===== config.mk =====
export PLATFORM = ihp-sg13g2
export DESIGN_NAME = multicycle_ctrl
export DESIGN_NICKNAME = d
export VERILOG_FILES = /design/src/rtl/multicycle_ctrl.sv
export SDC_FILE = /design/constraint.sdc
export NUM_CORES = 1
export LEC_CHECK = 0
export BUFFER_PORTS_ARGS = -buffer_cell sg13g2_buf_1
export CAP_MARGIN = 30
export CORE_MARGIN = 20
export CORE_UTILIZATION = 40
export CTS_CLUSTER_SIZE = 5
export DETAILED_ROUTE_END_ITERATION = 7
export GPL_TIMING_DRIVEN = 0
export SKIP_LAST_GASP = 1
export SLEW_MARGIN = 20
export SYNTH_ARGS = -nofsm -noshare
export SYNTH_HDL_FRONTEND = slang
export SYNTH_SLANG_ARGS = --single-unit

===== constraint.sdc =====
create_clock -name i_clk -period 4.1 [get_ports i_clk]
set_input_delay 1.23 -clock i_clk [delete_from_list [all_inputs] [get_ports i_clk]]
set_output_delay 1.23 -clock i_clk [all_outputs]
set_load 0.05 [all_outputs]

===== src/rtl/multicycle_ctrl.sv =====
// -----------------------------------------------------------------------------
// multicycle_ctrl
//
// Multi-cycle sequencer for the RV32I core. Each instruction walks through
// FETCH, DECODE, EXEC, MEM and WB so that a single ALU and a single shared
// instruction/data memory port serve the whole instruction. The combinational
// decoder beside this block still produces the per-opcode datapath selects;
// this block only adds the state-dependent enables.
//
// Parameters:
//   MEM_TIMEOUT  maximum consecutive memory wait cycles before trapping
//                (0 disables the timeout)
//   TO_W         wait counter width, 2**TO_W - 1 >= MEM_TIMEOUT
//
// Ports:
//   i_clk          clock, all state changes on the rising edge
//   i_reset        asynchronous active-high reset
//   i_op[6:0]      opcode field of the instruction register (valid from DECODE)
//   i_mem_ready    memory ready; transfer completes when req and ready are high
//   o_mem_req      memory request
//   o_mem_we       memory write (meaningful only with o_mem_req)
//   o_addr_sel     memory address source: 0 = PC, 1 = ALU result
//   o_ir_en        load the instruction register from memory read data
//   o_pc_en        PC update strobe, one pulse per retired instruction
//   o_rd_wren      register-file write enable
//   o_state[2:0]   current state, for debug
//   o_trap         sticky trap flag
//
// Optional feature, macro MULTICYCLE_PERF_CNT_EN:
//   o_cycle_cnt[31:0]    cycles spent outside reset and outside TRAP
//   o_instret_cnt[31:0]  retired instructions (cycles with o_pc_en high)
// -----------------------------------------------------------------------------
module multicycle_ctrl #(
  parameter int MEM_TIMEOUT = 15,
  parameter int TO_W        = 4
) (
  input  logic        i_clk,
  input  logic        i_reset,
  input  logic [6:0]  i_op,
  input  logic        i_mem_ready,
  output logic        o_mem_req,
  output logic        o_mem_we,
  output logic        o_addr_sel,
  output logic        o_ir_en,
  output logic        o_pc_en,
  output logic        o_rd_wren,
  output logic [2:0]  o_state,
  output logic        o_trap
`ifdef MULTICYCLE_PERF_CNT_EN
  ,
  output logic [31:0] o_cycle_cnt,
  output logic [31:0] o_instret_cnt
`endif
);

  typedef enum logic [2:0] {
    S_FETCH  = 3'd0,
    S_DECODE = 3'd1,
    S_EXEC   = 3'd2,
    S_MEM    = 3'd3,
    S_WB     = 3'd4,
    S_TRAP   = 3'd5
  } state_t;

  typedef enum logic [3:0] {
    C_NONE    = 4'd0,
    C_LOAD    = 4'd1,
    C_OPIMM   = 4'd2,
    C_AUIPC   = 4'd3,
    C_STORE   = 4'd4,
    C_REG     = 4'd5,
    C_LUI     = 4'd6,
    C_BRANCH  = 4'd7,
    C_JALR    = 4'd8,
    C_JAL     = 4'd9,
    C_ILLEGAL = 4'd10
  } cls_t;

  localparam logic [TO_W-1:0] TIMEOUT_VAL = TO_W'(MEM_TIMEOUT);
  localparam bit              TIMEOUT_EN  = (MEM_TIMEOUT != 0);
  localparam logic [TO_W-1:0] CNT_MAX     = '1;

  state_t          state, next_state;
  cls_t            cls, cls_next, dec_cls;
  logic [TO_W-1:0] wait_cnt, wait_cnt_next;
  logic            timed_out;

  logic mem_req, mem_we, addr_sel, ir_en, pc_en, rd_wren, trap;

  // Instruction class from the full 7-bit opcode; every listed opcode ends
  // in 2'b11, so any other low-bit pattern falls into the illegal class.
  always_comb begin
    dec_cls = C_ILLEGAL;
    case (i_op)
      7'b0000011: dec_cls = C_LOAD;
      7'b0010011: dec_cls = C_OPIMM;
      7'b0010111: dec_cls = C_AUIPC;
      7'b0100011: dec_cls = C_STORE;
      7'b0110011: dec_cls = C_REG;
      7'b0110111: dec_cls = C_LUI;
      7'b1100011: dec_cls = C_BRANCH;
      7'b1100111: dec_cls = C_JALR;
      7'b1101111: dec_cls = C_JAL;
      default:    dec_cls = C_ILLEGAL;
    endcase
  end

  // A ready in the cycle the limit is reached still wins, so the trap only
  // fires when ready is low.
  assign timed_out = TIMEOUT_EN && (wait_cnt == TIMEOUT_VAL) && !i_mem_ready;

  // Next-state and strobe logic.
  always_comb begin
    next_state = state;
    cls_next   = cls;
    mem_req    = 1'b0;
    mem_we     = 1'b0;
    addr_sel   = 1'b0;
    ir_en      = 1'b0;
    pc_en      = 1'b0;
    rd_wren    = 1'b0;
    trap       = 1'b0;
    case (state)
      S_FETCH: begin
        mem_req = 1'b1;
        ir_en   = i_mem_ready;
        if (i_mem_ready)    next_state = S_DECODE;
        else if (timed_out) next_state = S_TRAP;
      end
      S_DECODE: begin
        cls_next   = dec_cls;
        next_state = (dec_cls == C_ILLEGAL) ? S_TRAP : S_EXEC;
      end
      S_EXEC: begin
        if (cls == C_LOAD || cls == C_STORE) begin
          next_state = S_MEM;
        end else if (cls == C_BRANCH) begin
          // Taken/not-taken is resolved by the datapath's pc_sel.
          pc_en      = 1'b1;
          next_state = S_FETCH;
        end else begin
          next_state = S_WB;
        end
      end
      S_MEM: begin
        mem_req  = 1'b1;
        addr_sel = 1'b1;
        mem_we   = (cls == C_STORE);
        if (i_mem_ready) begin
          if (cls == C_STORE) begin
            pc_en      = 1'b1;
            next_state = S_FETCH;
          end else begin
            next_state = S_WB;
          end
        end else if (timed_out) begin
          next_state = S_TRAP;
        end
      end
      S_WB: begin
        rd_wren    = 1'b1;
        pc_en      = 1'b1;
        next_state = S_FETCH;
      end
      S_TRAP: begin
        trap = 1'b1;
      end
      default: begin
        next_state = S_TRAP;
      end
    endcase
  end

  // Wait counter: restarts for every new request and after each completed
  // transfer, and saturates instead of wrapping.
  always_comb begin
    wait_cnt_next = wait_cnt;
    if (mem_req && i_mem_ready)
      wait_cnt_next = '0;
    else if ((next_state != state) && (next_state == S_FETCH || next_state == S_MEM))
      wait_cnt_next = '0;
    else if (mem_req && !i_mem_ready && wait_cnt != CNT_MAX)
      wait_cnt_next = wait_cnt + TO_W'(1);
  end

  // State, class and wait counter registers.
  always_ff @(posedge i_clk or posedge i_reset) begin
    if (i_reset) begin
      state    <= S_FETCH;
      cls      <= C_NONE;
      wait_cnt <= '0;
    end else begin
      state    <= next_state;
      cls      <= cls_next;
      wait_cnt <= wait_cnt_next;
    end
  end

  // Outputs are forced low for the whole reset; FETCH would otherwise
  // present a request while reset is still asserted.
  assign o_mem_req  = mem_req  & ~i_reset;
  assign o_mem_we   = mem_we   & ~i_reset;
  assign o_addr_sel = addr_sel & ~i_reset;
  assign o_ir_en    = ir_en    & ~i_reset;
  assign o_pc_en    = pc_en    & ~i_reset;
  assign o_rd_wren  = rd_wren  & ~i_reset;
  assign o_trap     = trap     & ~i_reset;
  assign o_state    = i_reset ? 3'd0 : state;

`ifdef MULTICYCLE_PERF_CNT_EN
  logic [31:0] cycle_cnt, instret_cnt;

  // Performance counters; both wrap naturally at 32 bits.
  always_ff @(posedge i_clk or posedge i_reset) begin
    if (i_reset) begin
      cycle_cnt   <= '0;
      instret_cnt <= '0;
    end else begin
      if (state != S_TRAP) cycle_cnt   <= cycle_cnt + 32'd1;
      if (pc_en)           instret_cnt <= instret_cnt + 32'd1;
    end
  end

  assign o_cycle_cnt   = cycle_cnt;
  assign o_instret_cnt = instret_cnt;
`endif

endmodule


## Word level (Yosys, flattened, before mapping)

Index checks and enable logic that the tools add are counted.
Widths: inputs -> output; s select.

- Flip-flop bits (word level): 11
- Input port bits: 10
- Output and inout port bits: 10

- Add/subtract/negate cells: 1
- Equal/unequal tests: 22
- Mux-type cells: 24
- Bitwise gates (word level): 8
- Reductions and logical operators: 12

Operator list:

| kind | number |
|---|---|
| $pmux 4 s9 | 1 |
| $mux 3 | 8 |
| $eq 7x6->1 const B | 3 |
| $eq 7x7->1 const B | 3 |
| $pmux 3 s6 | 1 |
| $eq 7x5->1 const B | 2 |
| $mux 4 | 3 |
| $mux 1 | 10 |
| $eq 3x2->1 const B | 3 |
| $eq 4x3->1 const B | 2 |
| $eq 4x4->1 const B | 2 |
| $and 1x1->1 | 7 |
| $eq 7x2->1 const B | 1 |
| $eq 3x3->1 const B | 2 |
| $logic_not 3->1 | 2 |
| $logic_and 1x1->1 | 5 |
| $add 4x1->4 const B | 1 |
| $eq 4x1->1 const B | 1 |
| $ne 4x4->1 const B | 1 |
| $eq 3x1->1 const B | 1 |
| $ne 3x3->1 | 1 |
| $pmux 1 s3 | 1 |
| $reduce_bool 3->1 | 1 |
| $logic_or 1x1->1 | 2 |
| other kinds (3) | 3 |

## Depth between registers and ports, before layout

Gate-level depths: netlist (run 1).

- Word-level depth: 10
- Depth in mapped cells: 6
- Depth with buffers taken out: 5

## Worst setup path before layout (run 1)

Ideal clock, no wire load.

- Kind: input-to-output
- From: input i_reset
- To: output o_mem_we
- Arrival time: 2.390 ns
- Setup slack: 0.480 ns
- Cell stages on the path: 3
- Cell sequence: nor2b_1 nor2b_1 and3_1

- Longest elaborated chain between the ends: 2

RTL lines:

| what | RTL line | RTL |
|---|---|---|
| from (decl) | 38 | `input logic i_reset,` |
| $not 1->1 | 202 | `assign o_mem_we = mem_we & ~i_reset;` |
| $and 1x1->1 | 202 |  |
| to (decl) | 42 | `output logic o_mem_we,` |

No other way between the ends.

## Worst setup path in the final report (run 1)

- From: input i_mem_ready
- To: output o_pc_en

- Longest elaborated chain between the ends: 3

RTL lines:

| what | RTL line | RTL |
|---|---|---|
| from (decl) | 40 | `input logic i_mem_ready,` |
| $mux 1 | 149 | `if (i_mem_ready) begin` |
| $pmux 1 s3 | 123 | `case (state)` |
| $and 1x1->1 | 205 | `assign o_pc_en = pc_en & ~i_reset;` |
| to (decl) | 45 | `output logic o_pc_en,` |

No other way between the ends.

==> metrics.txt, run 1 <==
nature of the critical path endpoint output pin; Global Route Metal3 Usage between 6 and 7%; Setup CP Type in -> out; number of routed nets with antenna violations 0; IO Pins 20; min cycle time layout 3.46 ns; commonest non-fill, non-tap cell in the layout buf_1; Synth Cell Area approximately 1600 um2; row count 15; Worst Hold Launch wait_cnt[3]; Metal2 GRT Util between 10% and 20%; CP Data Required Time roughly 2.9 ns; # setup viols final 0; slowest CP cell and3_2; via count 902; Cell Count, Final, Fillers Out roughly 150; pwr dens ~210 nW/um2; wire length per cell 21.3 um; grt Metal4 use 0%; RSZ-0062 raised after global routing no; Buffers on Ports 19; Reg2Reg Depth 7; CTS clock-pin slew for the worst setup and hold paths ~0.07 ns; busiest grt layer Metal2; Final #Nets between 150 and 200; synth unique cells 26; Metal2 Wirelength roughly 1.6 mm; hold path endpoint wait_cnt[3]; Clock Skew about 0.00087 ns; Clock Latency Late Sink 0.17 ns; gr usage total between 4 and 5%; Synth area leaders dfrbpq_1, a21oi_1, nor3_1, o21ai_1, nor2_1; Placed Instances 142; relative slew slack between 90% and 100%; CP cell instances buf_1, inv_1, nand2_1, a221oi_1, and3_2, and2_1, buf_1; most used cell, CP buf_1; Metal4 wire length roughly 27 um; Peak supply drop 0.00103 V; worst path arrival time between 2 and 2.5 ns; filler instances ~240; P&R area growth vs syn 12.8%; Setup Buffers After CTS 0; Clock Tree Buf Depth 2; vias per cell 6.18; root buf cell buf_2; Top delay family on crit path buffers and inverters; Post-Route Setup TNS 0 ns; worst min path class reg -> reg; CP bufs+invs 3; Worst-Margin Slew approximately 0.24 ns; depth of the worst hold-timing path 2; drt pass-1 iters 4; Final Max Slew Viols 0; TritonCTS clock tree built; H-tree Lvls 1; vias in the first global route around 950; Die W 102 um; FF-to-FF End cls[2]; initial antenna violation count 0; R2R setup slack 2.78 ns; area fraction of the dominant cell type after synthesis between 30% and 40%; DP HPWL 2.57 mm; Leakage roughly 110 nW; worst hold slack roughly 0.34 ns; Avg Inst Size Synth around 13 um2; first-pass GRT wire length 5.49 mm; post-CTS sizing 0; CTS Hold Bufs 0; GPL Wtd Cong 0.494; register area 539 um2; Yosys reg bits 11; final hold violation count 0; First DRT Iteration DRCs 29; Synthesis Warnings 1; maximum clock rate roughly 0.29 GHz; beginning of the critical path i_mem_ready; Metal3 wire len roughly 1.4 mm; Num CTS Buffers 3; slowest stage delay, CP 0.22 ns; Critical Path Start Type primary input; Synth Instances 119; share of layout cells above drive strength 1 just over 4%; max-cap violations 0; Final Core Density roughly half; CTS sink count 11; final worst path period share a little over four fifths; DIE AREA 10500 um2; RR Startpoint state[0]; total power draw 0.000365 W; CP Max Fanout 5; Tapcells 0; status completed; DRC 0; core area about 3500 um2; gr ovfl total 0; post-synthesis net count ~130; pins over their fanout limit 0; footprint of the multi-input gates between 900 and 1000 um2; pin count of the biggest net entering global routing 9; leading cell types in the layout, fill and taps excluded buf_1, a21oi_1, inv_1, dfrbpq_1; Die Ht 102 um; area leader, netlist dfrbpq_1; final WL 3.11 mm; Initial Util between 40% and 50%; Antenna Cells 0; Seq/Total Area, Yosys about a third
## area by class of cell
type                            instances  share of cell area (%)
Buffer                                  2                    1.75
Inverter                               10                    3.10
Timing Repair Buffer                   23                    9.49
Sequential cell                        11                    30.7
Clock inverter                          1                   0.310
Clock buffer                            3                    1.55
Multi-Input combinational cell         96                    53.1
## flip-flops by register name (all words and copies together) (netlist names)
| name | flops |
|---|---|
| state | 3 |
| cls | 4 |
| wait_cnt | 4 |
## where the power goes
| group | switching, W | total (W) | internal [W] |
|---|---|---|---|
| clock | 0.0000242 | 0.0000398 | 0.0000154 |
| combinational | 0.0000714 | 0.000124 | 0.0000529 |
| sequential | 0.0000204 | 0.000201 | 0.000181 |
## layer usage
layer | vias up | share of wire (%)
Metal1 | 479 | -
Metal2 | 414 | 53
Metal3 | 9 | 46
Metal4 | 0 | 0.87
Metal5 | - | 0
## worst register-to-register path: stages, from the launching register on
cell	delay, ns
dfrbpq_1	0.24
buf_8	0.10
buf_1	0.15
nor2b_1	0.21
nand2b_2	0.14
nor4_1	0.23
a22oi_1	0.10
inv_1	0.04
## cell families after synthesis
kind of cell | synth area share (%)
AOI/OAI and AO/OA | 22.0
xor gates and xnor gates | 3.73
buffers and inverters | 5.47
DFF | 34.6
muxes | 1.16
and+or+nand+nor | 33.1
## stage by stage
step                      cell area, um2  setup slack [ns]
final                               1760             0.639
after global routing                1760             0.578
after CTS                           1760             0.641
after detailed placement            1730             0.646
after global placement              1700             0.639
after floorplan                     1560             0.480
## cells in the mapped netlist
cell type,count
nor4_1,2
nand3b_1,2
nor2_1,9
nor2b_1,7
xnor2_1,2
a221oi_1,2
buf_8,1
nand2_1,7
nand4_1,2
mux2_1,1
xor2_1,2
a22oi_1,5
a21o_1,4
dfrbpq_1,11
nand3_1,3
buf_1,1
and2_1,5
inv_1,10
o21ai_1,9
and3_1,1
or2_1,4
nor3_1,9
a21oi_1,14
nand2b_2,1
nand2b_1,4
and3_2,1
## worst max-delay path by stage
stage / slack [ns] / to / depth (start not counted)
6_report: 0.64 / o_pc_en / 7
5_1_grt: 0.58 / o_pc_en / 7
4_1_cts: 0.64 / o_pc_en / 7
3_5_place_dp: 0.65 / o_pc_en / 7
3_3_place_gp: 0.64 / o_pc_en / 7
2_1_floorplan: 0.48 / o_mem_we / 3
Power figures use the tool's default switching activity.
==> inputs of run 2 (changes only) <==
- ABC_AREA: not set -> 1
- clock period: 4.1 -> 3.1 ns (I/O delays scaled with it)
==> run 2 against run 1 <==
  * Clock-buffer cell count unchanged
  * Utilization fell by 2.7 points
  * Sequential share of layout area shrank 0.95 points
  * Wire length increased by 2.4%
  * First-iteration DRC count increased by 110%
  * Worst hold slack worse by 0.0043 ns
  * Via count rose by 1.2%
  * Clock power increased by 26%
  * Non-clock buffer count shrank 4
  * Die area grew 3.0%
  * Critical path type unchanged
  * Critical endpoint unchanged
  * Highest routed layer unchanged
==> metrics.txt, run 2 <==
status completed; Finished Cell Area 1810 um2 (+3.2%); Avg Inst Size Synth 11.9 um2 (-8.8%); Die Ht 104 um (+1.5%); Yosys reg bits 11 (unchanged); H-tree Lvls 1 (unchanged); relative slew slack 90.3% (-0.12 points); CP Max Fanout 8 (+3); final WL 3.18 mm (+2.4%); wire length per cell 19.8 um (-7.1%); vias in the first global route 957 (+0.63%); min cycle time layout around 2.6 ns; area fraction of the dominant cell type after synthesis 32.9% (-1.7 points); max-cap violations 0 (unchanged); Final Max Slew Viols 0 (unchanged); row count 16 (+1); register area 539 um2 (unchanged); Buffers on Ports 18 (-1); post-synthesis mux area share 0% (-1.2 points); pins over their fanout limit 0 (unchanged); share of layout cells above drive strength 1 16.8% (+13 points); worst path arrival time 1.68 ns (-0.55 ns); Setup Buffers After CTS 0 (unchanged); post-synthesis net count 147 (+14%); TritonCTS clock tree built; core area 3830 um2 (+9.1%); CP Data Required Time 2.17 ns (-0.70 ns); CTS Hold Bufs 0 (unchanged); simple-gate share of the synthesized area 47.1% (+14 points); final worst path period share a little over four fifths; vias per cell 5.67 (-8.2%); Post-Route Setup TNS 0 ns (unchanged); Synthesis Warnings 1 (unchanged); post-CTS sizing 0 (unchanged); Antenna Cells 0 (unchanged); pin count of the biggest net entering global routing 9 (unchanged); post-synthesis compound-gate area fraction 10.4% (-12 points); nature of the critical path endpoint output pin; P&R area growth vs syn 10.9%; Top FF cell, synth dfrbpq_1; Placed Instances 157 (+11%); switching pwr 0.0000431 W (-63%); Seq/Total Area, Yosys 32.9% (-1.7 points); First DRT Iteration DRCs 62 (+110%); CP cell instances buf_1, buf_1, nor4_1, a21oi_1, nand2_1, buf_1; Clock Tree Buf Depth 2 (unchanged); Synth Instances 137 (+15%); most used cell, CP buf_1; RSZ-0062 raised after global routing no; initial antenna violation count 0 (unchanged); Die W 104 um (+1.5%); # setup viols final 0 (unchanged); switching share of total power 17.4% (-14 points); number of routed nets with antenna violations 0 (unchanged); combinational share of power 7.4% (-27 points); Initial Util 42.7% (-1.7 points); commonest non-fill, non-tap cell in the layout nand2_1; Post-synth top cells nand2_1, inv_1, nor2_1; CTS sink count 11 (unchanged); largest registers cls (4), wait_cnt (4), state (3); via count 913 (+1.2%); pwr dens 137 nW/um2 (-34%); Peak supply drop 0.00114 V (+11%); Worst-Margin Slew 0.244 ns (+0.00302 ns); DP HPWL 2.67 mm (+3.9%); Synth Cell Area 1640 um2 (+5.0%); Synth area leaders dfrbpq_1, nand2_1, inv_1, nand2_2, nor2_1; power share of the clock group 20.3% (+9.4 points); IO Pins 20 (unchanged); DIE AREA 10800 um2 (+3.0%); Setup WS pre-CTS 0.488 ns (-0.158 ns); most common cell in the synthesized netlist nand2_1; largest family of logic cells by synthesized area simple AND/OR/NAND/NOR gates; Tapcells 0 (unchanged); Setup CP Type in -> out; drt pass-1 iters 4 (unchanged); Internal 0.000205 W (-18%); Clock Skew 0.00488 ns (+0.00401 ns); Final #Nets 172 (+9.6%); Flop pwr share 72.3% (+17 points); Leakage 130 nW (+17%); setup ws final 0.490 ns (-0.149 ns); Cell Count, Final, Fillers Out 161 (+10%); CTS clock-pin slew for the worst setup and hold paths 0.07 ns (about the same); Clock Latency Late Sink 0.17 ns (about the same); footprint of the multi-input gates 956 um2 (+2.3%); synth unique cells 22 (-15%); root buf cell buf_2; first-pass GRT wire length 5.28 mm (-3.8%); final hold violation count 0 (unchanged); DP Area 1780 um2 (+3.3%); gr ovfl total 0 (unchanged); DRC 0 (unchanged); slowest CP cell nor4_1; GPL Wtd Cong 0.505 (+2.2%); filler instances 248 (+5.5%); worst min path class reg -> reg; Num CTS Buffers 3 (unchanged); fraction of synthesized cell area in xor and xnor cells 0.887% (-2.8 points); leading cell types in the layout, fill and taps excluded nand2_1, inv_1, buf_1; Critical Path Start Type primary input; maximum clock rate between 0.3 and 0.4 GHz; area leader, netlist dfrbpq_1; gr usage total 4.35% (-0.11 points); slowest stage delay, CP 0.21 ns (about the same)
[run 2: changes by cell type after synthesis, sizes merged, moves of 5 or more]
cell and delta:
o21ai -5, nand2 +31, inv +12, and2 -5, nor2 +6, nand3 +7
[run 2: worst max-delay path, delay by kind of cell]
kind | cells | cell delay, ns
AO/OA/AOI/OAI | 1 | 0.07
buffers and inverters | 3 | 0.42
AND/OR/NAND/NOR | 2 | 0.25
[run 2: area by class of cell]
type                       count  share of cell area [%]
inverter                      22                    7.40
clock inverter                 1                   0.300
clock buffer                   3                    1.50
timing repair buffer          20                    8.00
multi-input combinational    103                    52.7
buffer                         1                   0.400
sequential                    11                    29.7
[run 2: power by group through the flow]
stage | logic [W] | registers (W) | clock network (W)
after floorplan | 0.0000113 | 0.000182 | 0
after global placement | 0.0000172 | 0.000182 | 0
after detailed placement | 0.0000184 | 0.000182 | 0
after CTS | 0.0000185 | 0.000179 | 0.0000499
after global routing | 0.0000204 | 0.000179 | 0.0000548
final | 0.0000184 | 0.000179 | 0.0000503
[run 2: final timing paths]
check                              start           to  slack [ns]  cells past startpoint
worst min register to register    cls[1]       cls[1]        0.34                      2
worst min-delay path              cls[1]       cls[1]        0.34                      2
max in group asynchronous        i_reset     state[1]        1.55                      4
min in group asynchronous        i_reset  wait_cnt[3]        1.24                      3
worst max register to register  state[2]  wait_cnt[0]        1.74                     12
worst max-delay path             i_reset      o_pc_en        0.49                      6
[run 2: stage by stage]
stage          hold slack [ns]  util (%)  total power (W)
3_3_place_gp             0.309      46.1         0.000199
4_1_cts                  0.335      47.3         0.000247
3_5_place_dp             0.317      46.5         0.000201
5_1_grt                  0.370      47.3         0.000254
2_1_floorplan            0.286         -         0.000193
6_report                 0.335      47.3         0.000248
[run 2: kinds of logic (layout without fill, tap and decap cells)]
kind of cell | Yosys count | after routing
AO/OA/AOI/OAI | 17 | 17
buffers and inverters | 23 | 47
flip-flops | 11 | 11
XOR/XNOR | 1 | 1
AND/OR/NAND/NOR | 85 | 85
[run 2: per-layer routing]
layer	GRT usage (%)	vias to the layer above	wire, um
Metal5	0	-	0
Metal4	0	0	71
Metal3	6.39	16	1430
Metal2	11.7	400	1680
Metal1	-	497	-
==> inputs of run 3 (changes only) <==
- ABC_AREA: 1 -> 0
- clock period: 3.1 -> 2.1 ns (I/O delays scaled with it)
==> run 3 against run 2 <==
  * Critical path type unchanged
  * Largest cell class unchanged
  * Total power rose to 2.9 times the previous value
  * Register-to-register slack worse by 0.96 ns
  * Clock skew down 0.0010 ns
  * Clock power up 48%
  * Worst hold slack worse by 0.0044 ns
  * Sequential power up 120%
  * Clock-buffer cell count unchanged
  * Cell count down 8.1%
  * Wire length down 0.60%
  * Via count down 1.4%
  * Global-route usage up 0.17 points
  * Critical endpoint unchanged
==> metrics.txt, run 3 (synthesis results as in run 1) <==
switching pwr 0.000224 W (+420%); Leakage 112 nW (-14%); Die Ht 102 um (-1.5%); row count 15 (-1); final WL 3.16 mm (-0.60%); P&R area growth vs syn 15.5%; Num CTS Buffers 3 (unchanged); leading cell types in the layout, fill and taps excluded buf_1, a21oi_1, dfrbpq_1; nature of the critical path endpoint output pin; Clock Skew 0.00388 ns (-0.00100 ns); Setup CP Type in -> out; CP Data Required Time 1.47 ns (-0.70 ns); Initial Util 44.4% (+1.7 points); power share of the clock group 10.4% (-9.9 points); largest registers cls (4), wait_cnt (4), state (3); wire length per cell 21.4 um (+8.1%); gr usage total 4.52% (+0.17 points); DP Area 1730 um2 (-2.7%); CP Max Fanout 5 (-3); gr ovfl total 0 (unchanged); worst min path class reg -> reg; pins over their fanout limit 0 (unchanged); max-cap violations 0 (unchanged); via count 900 (-1.4%); footprint of the multi-input gates 942 um2 (-1.5%); worst path arrival time 1.41 ns (-0.27 ns); initial antenna violation count 0 (unchanged); final worst path period share between 90% and 100%; CP cell instances buf_2, inv_2, nand2_1, a221oi_1, and3_2, and2_1, buf_8; TritonCTS clock tree built; Final #Nets 159 (-7.6%); DRC 0 (unchanged); root buf cell buf_2; combinational share of power 34.7% (+27 points); relative slew slack 90.2% (about the same); share of layout cells above drive strength 1 7.43% (-9.3 points); Buffers on Ports 19 (+1); vias in the first global route 929 (-2.9%); Internal 0.000492 W (+140%); commonest non-fill, non-tap cell in the layout buf_1; worst hold slack 0.331 ns (-0.00443 ns); pwr dens 398 nW/um2 (+190%); status completed; Peak supply drop 0.00192 V (+68%); Clock Tree Buf Depth 2 (unchanged); filler instances 224 (-9.7%); CTS sink count 11 (unchanged); total power draw 0.000716 W (+190%); register area 539 um2 (unchanged); First DRT Iteration DRCs 71 (+15%); H-tree Lvls 1 (unchanged); number of routed nets with antenna violations 0 (unchanged); Clock Latency Late Sink 0.17 ns (about the same); CTS clock-pin slew for the worst setup and hold paths 0.07 ns (about the same); first-pass GRT wire length 5.46 mm (+3.5%); IO Pins 20 (unchanged); R2R setup slack 0.78 ns (-0.96 ns); Flop pwr share 54.9% (-17 points); Critical Path Start Type primary input; # setup viols final 0 (unchanged); final hold violation count 0 (unchanged); RSZ-0062 raised after global routing no; drt pass-1 iters 4 (unchanged); DP HPWL 2.50 mm (-6.5%); Die W 102 um (-1.5%); Antenna Cells 0 (unchanged); DIE AREA 10500 um2 (-2.9%); core area 3510 um2 (-8.4%); Final Max Slew Viols 0 (unchanged); slowest stage delay, CP 0.20 ns (about the same); maximum clock rate roughly 0.49 GHz; slowest CP cell and3_2; vias per cell 6.08 (+7.2%); Worst-Margin Slew 0.245 ns (+0.000781 ns); pin count of the biggest net entering global routing 9 (unchanged); GPL Wtd Cong 0.497 (-1.5%); Finished Cell Area 1800 um2 (-0.80%); switching share of total power 31.3% (+14 points); Tapcells 0 (unchanged); min cycle time layout a little over 2 ns
-- run 3: worst max-delay path: cells and delay by family --
| family | cells | cell delay [ns] |
|---|---|---|
| and+or+nand+nor | 3 | 0.36 |
| buffers and inverters | 3 | 0.23 |
| AOI/OAI and AO/OA | 1 | 0.18 |
-- run 3: final timing paths --
kind | endpoint | from | depth (start not counted)
worst max-delay path | o_pc_en | i_mem_ready | 7
worst min-delay path | cls[0] | cls[0] | 2
worst max register to register | cls[2] | state[0] | 7
worst min register to register | cls[0] | cls[0] | 2
max in group asynchronous | cls[2] | i_reset | 3
min in group asynchronous | wait_cnt[0] | i_reset | 3
-- run 3: layer usage --
layer   vias up  global-route usage [%]  wire length, um
Metal5        -                       0                0
Metal4        0                       0               84
Metal3       18                    6.77             1480
Metal2      400                    12.0             1600
Metal1      482                       -                -
-- run 3: area by class of cell --
cell class                      count  area share (%)
Clock buffer                        3            1.51
Buffer                              2            1.71
Clock inverter                      1           0.302
Multi-Input combinational cell     96            52.3
Inverter                           10            3.13
Timing Repair Buffer               25            11.1
Sequential cell                    11            29.9
-- run 3: power by group through the flow --
stage,combinational (W),sequential (W),clock (W)
4_1_cts,0.000245,0.000393,0.0000771
3_5_place_dp,0.000243,0.000399,0
3_3_place_gp,0.000235,0.000396,0
6_report,0.000248,0.000393,0.0000742
2_1_floorplan,0.000191,0.000388,0
5_1_grt,0.000273,0.000402,0.0000864
-- run 3: through the flow --
step | setup TNS (ns) | utilization, % | setup WS [ns] | std cells
final | 0 | 51.3 | 0.0600 | 148
after CTS | 0 | 51.0 | 0.0157 | 148
after detailed placement | -0.162 | 49.4 | -0.162 | 142
after global routing | 0 | 51.3 | 0.0138 | 148
after floorplan | 0 | - | 0.0364 | 119
after global placement | -0.160 | 48.5 | -0.160 | 138
-- run 3: timing repair --
item | CTS | global route
hold buffers | 0 | 0
pin swaps | 2 | 2
endpoints found under the setup margin | 1 | 1
setup buffers | 2 | 0
resized for setup | 3 | 2
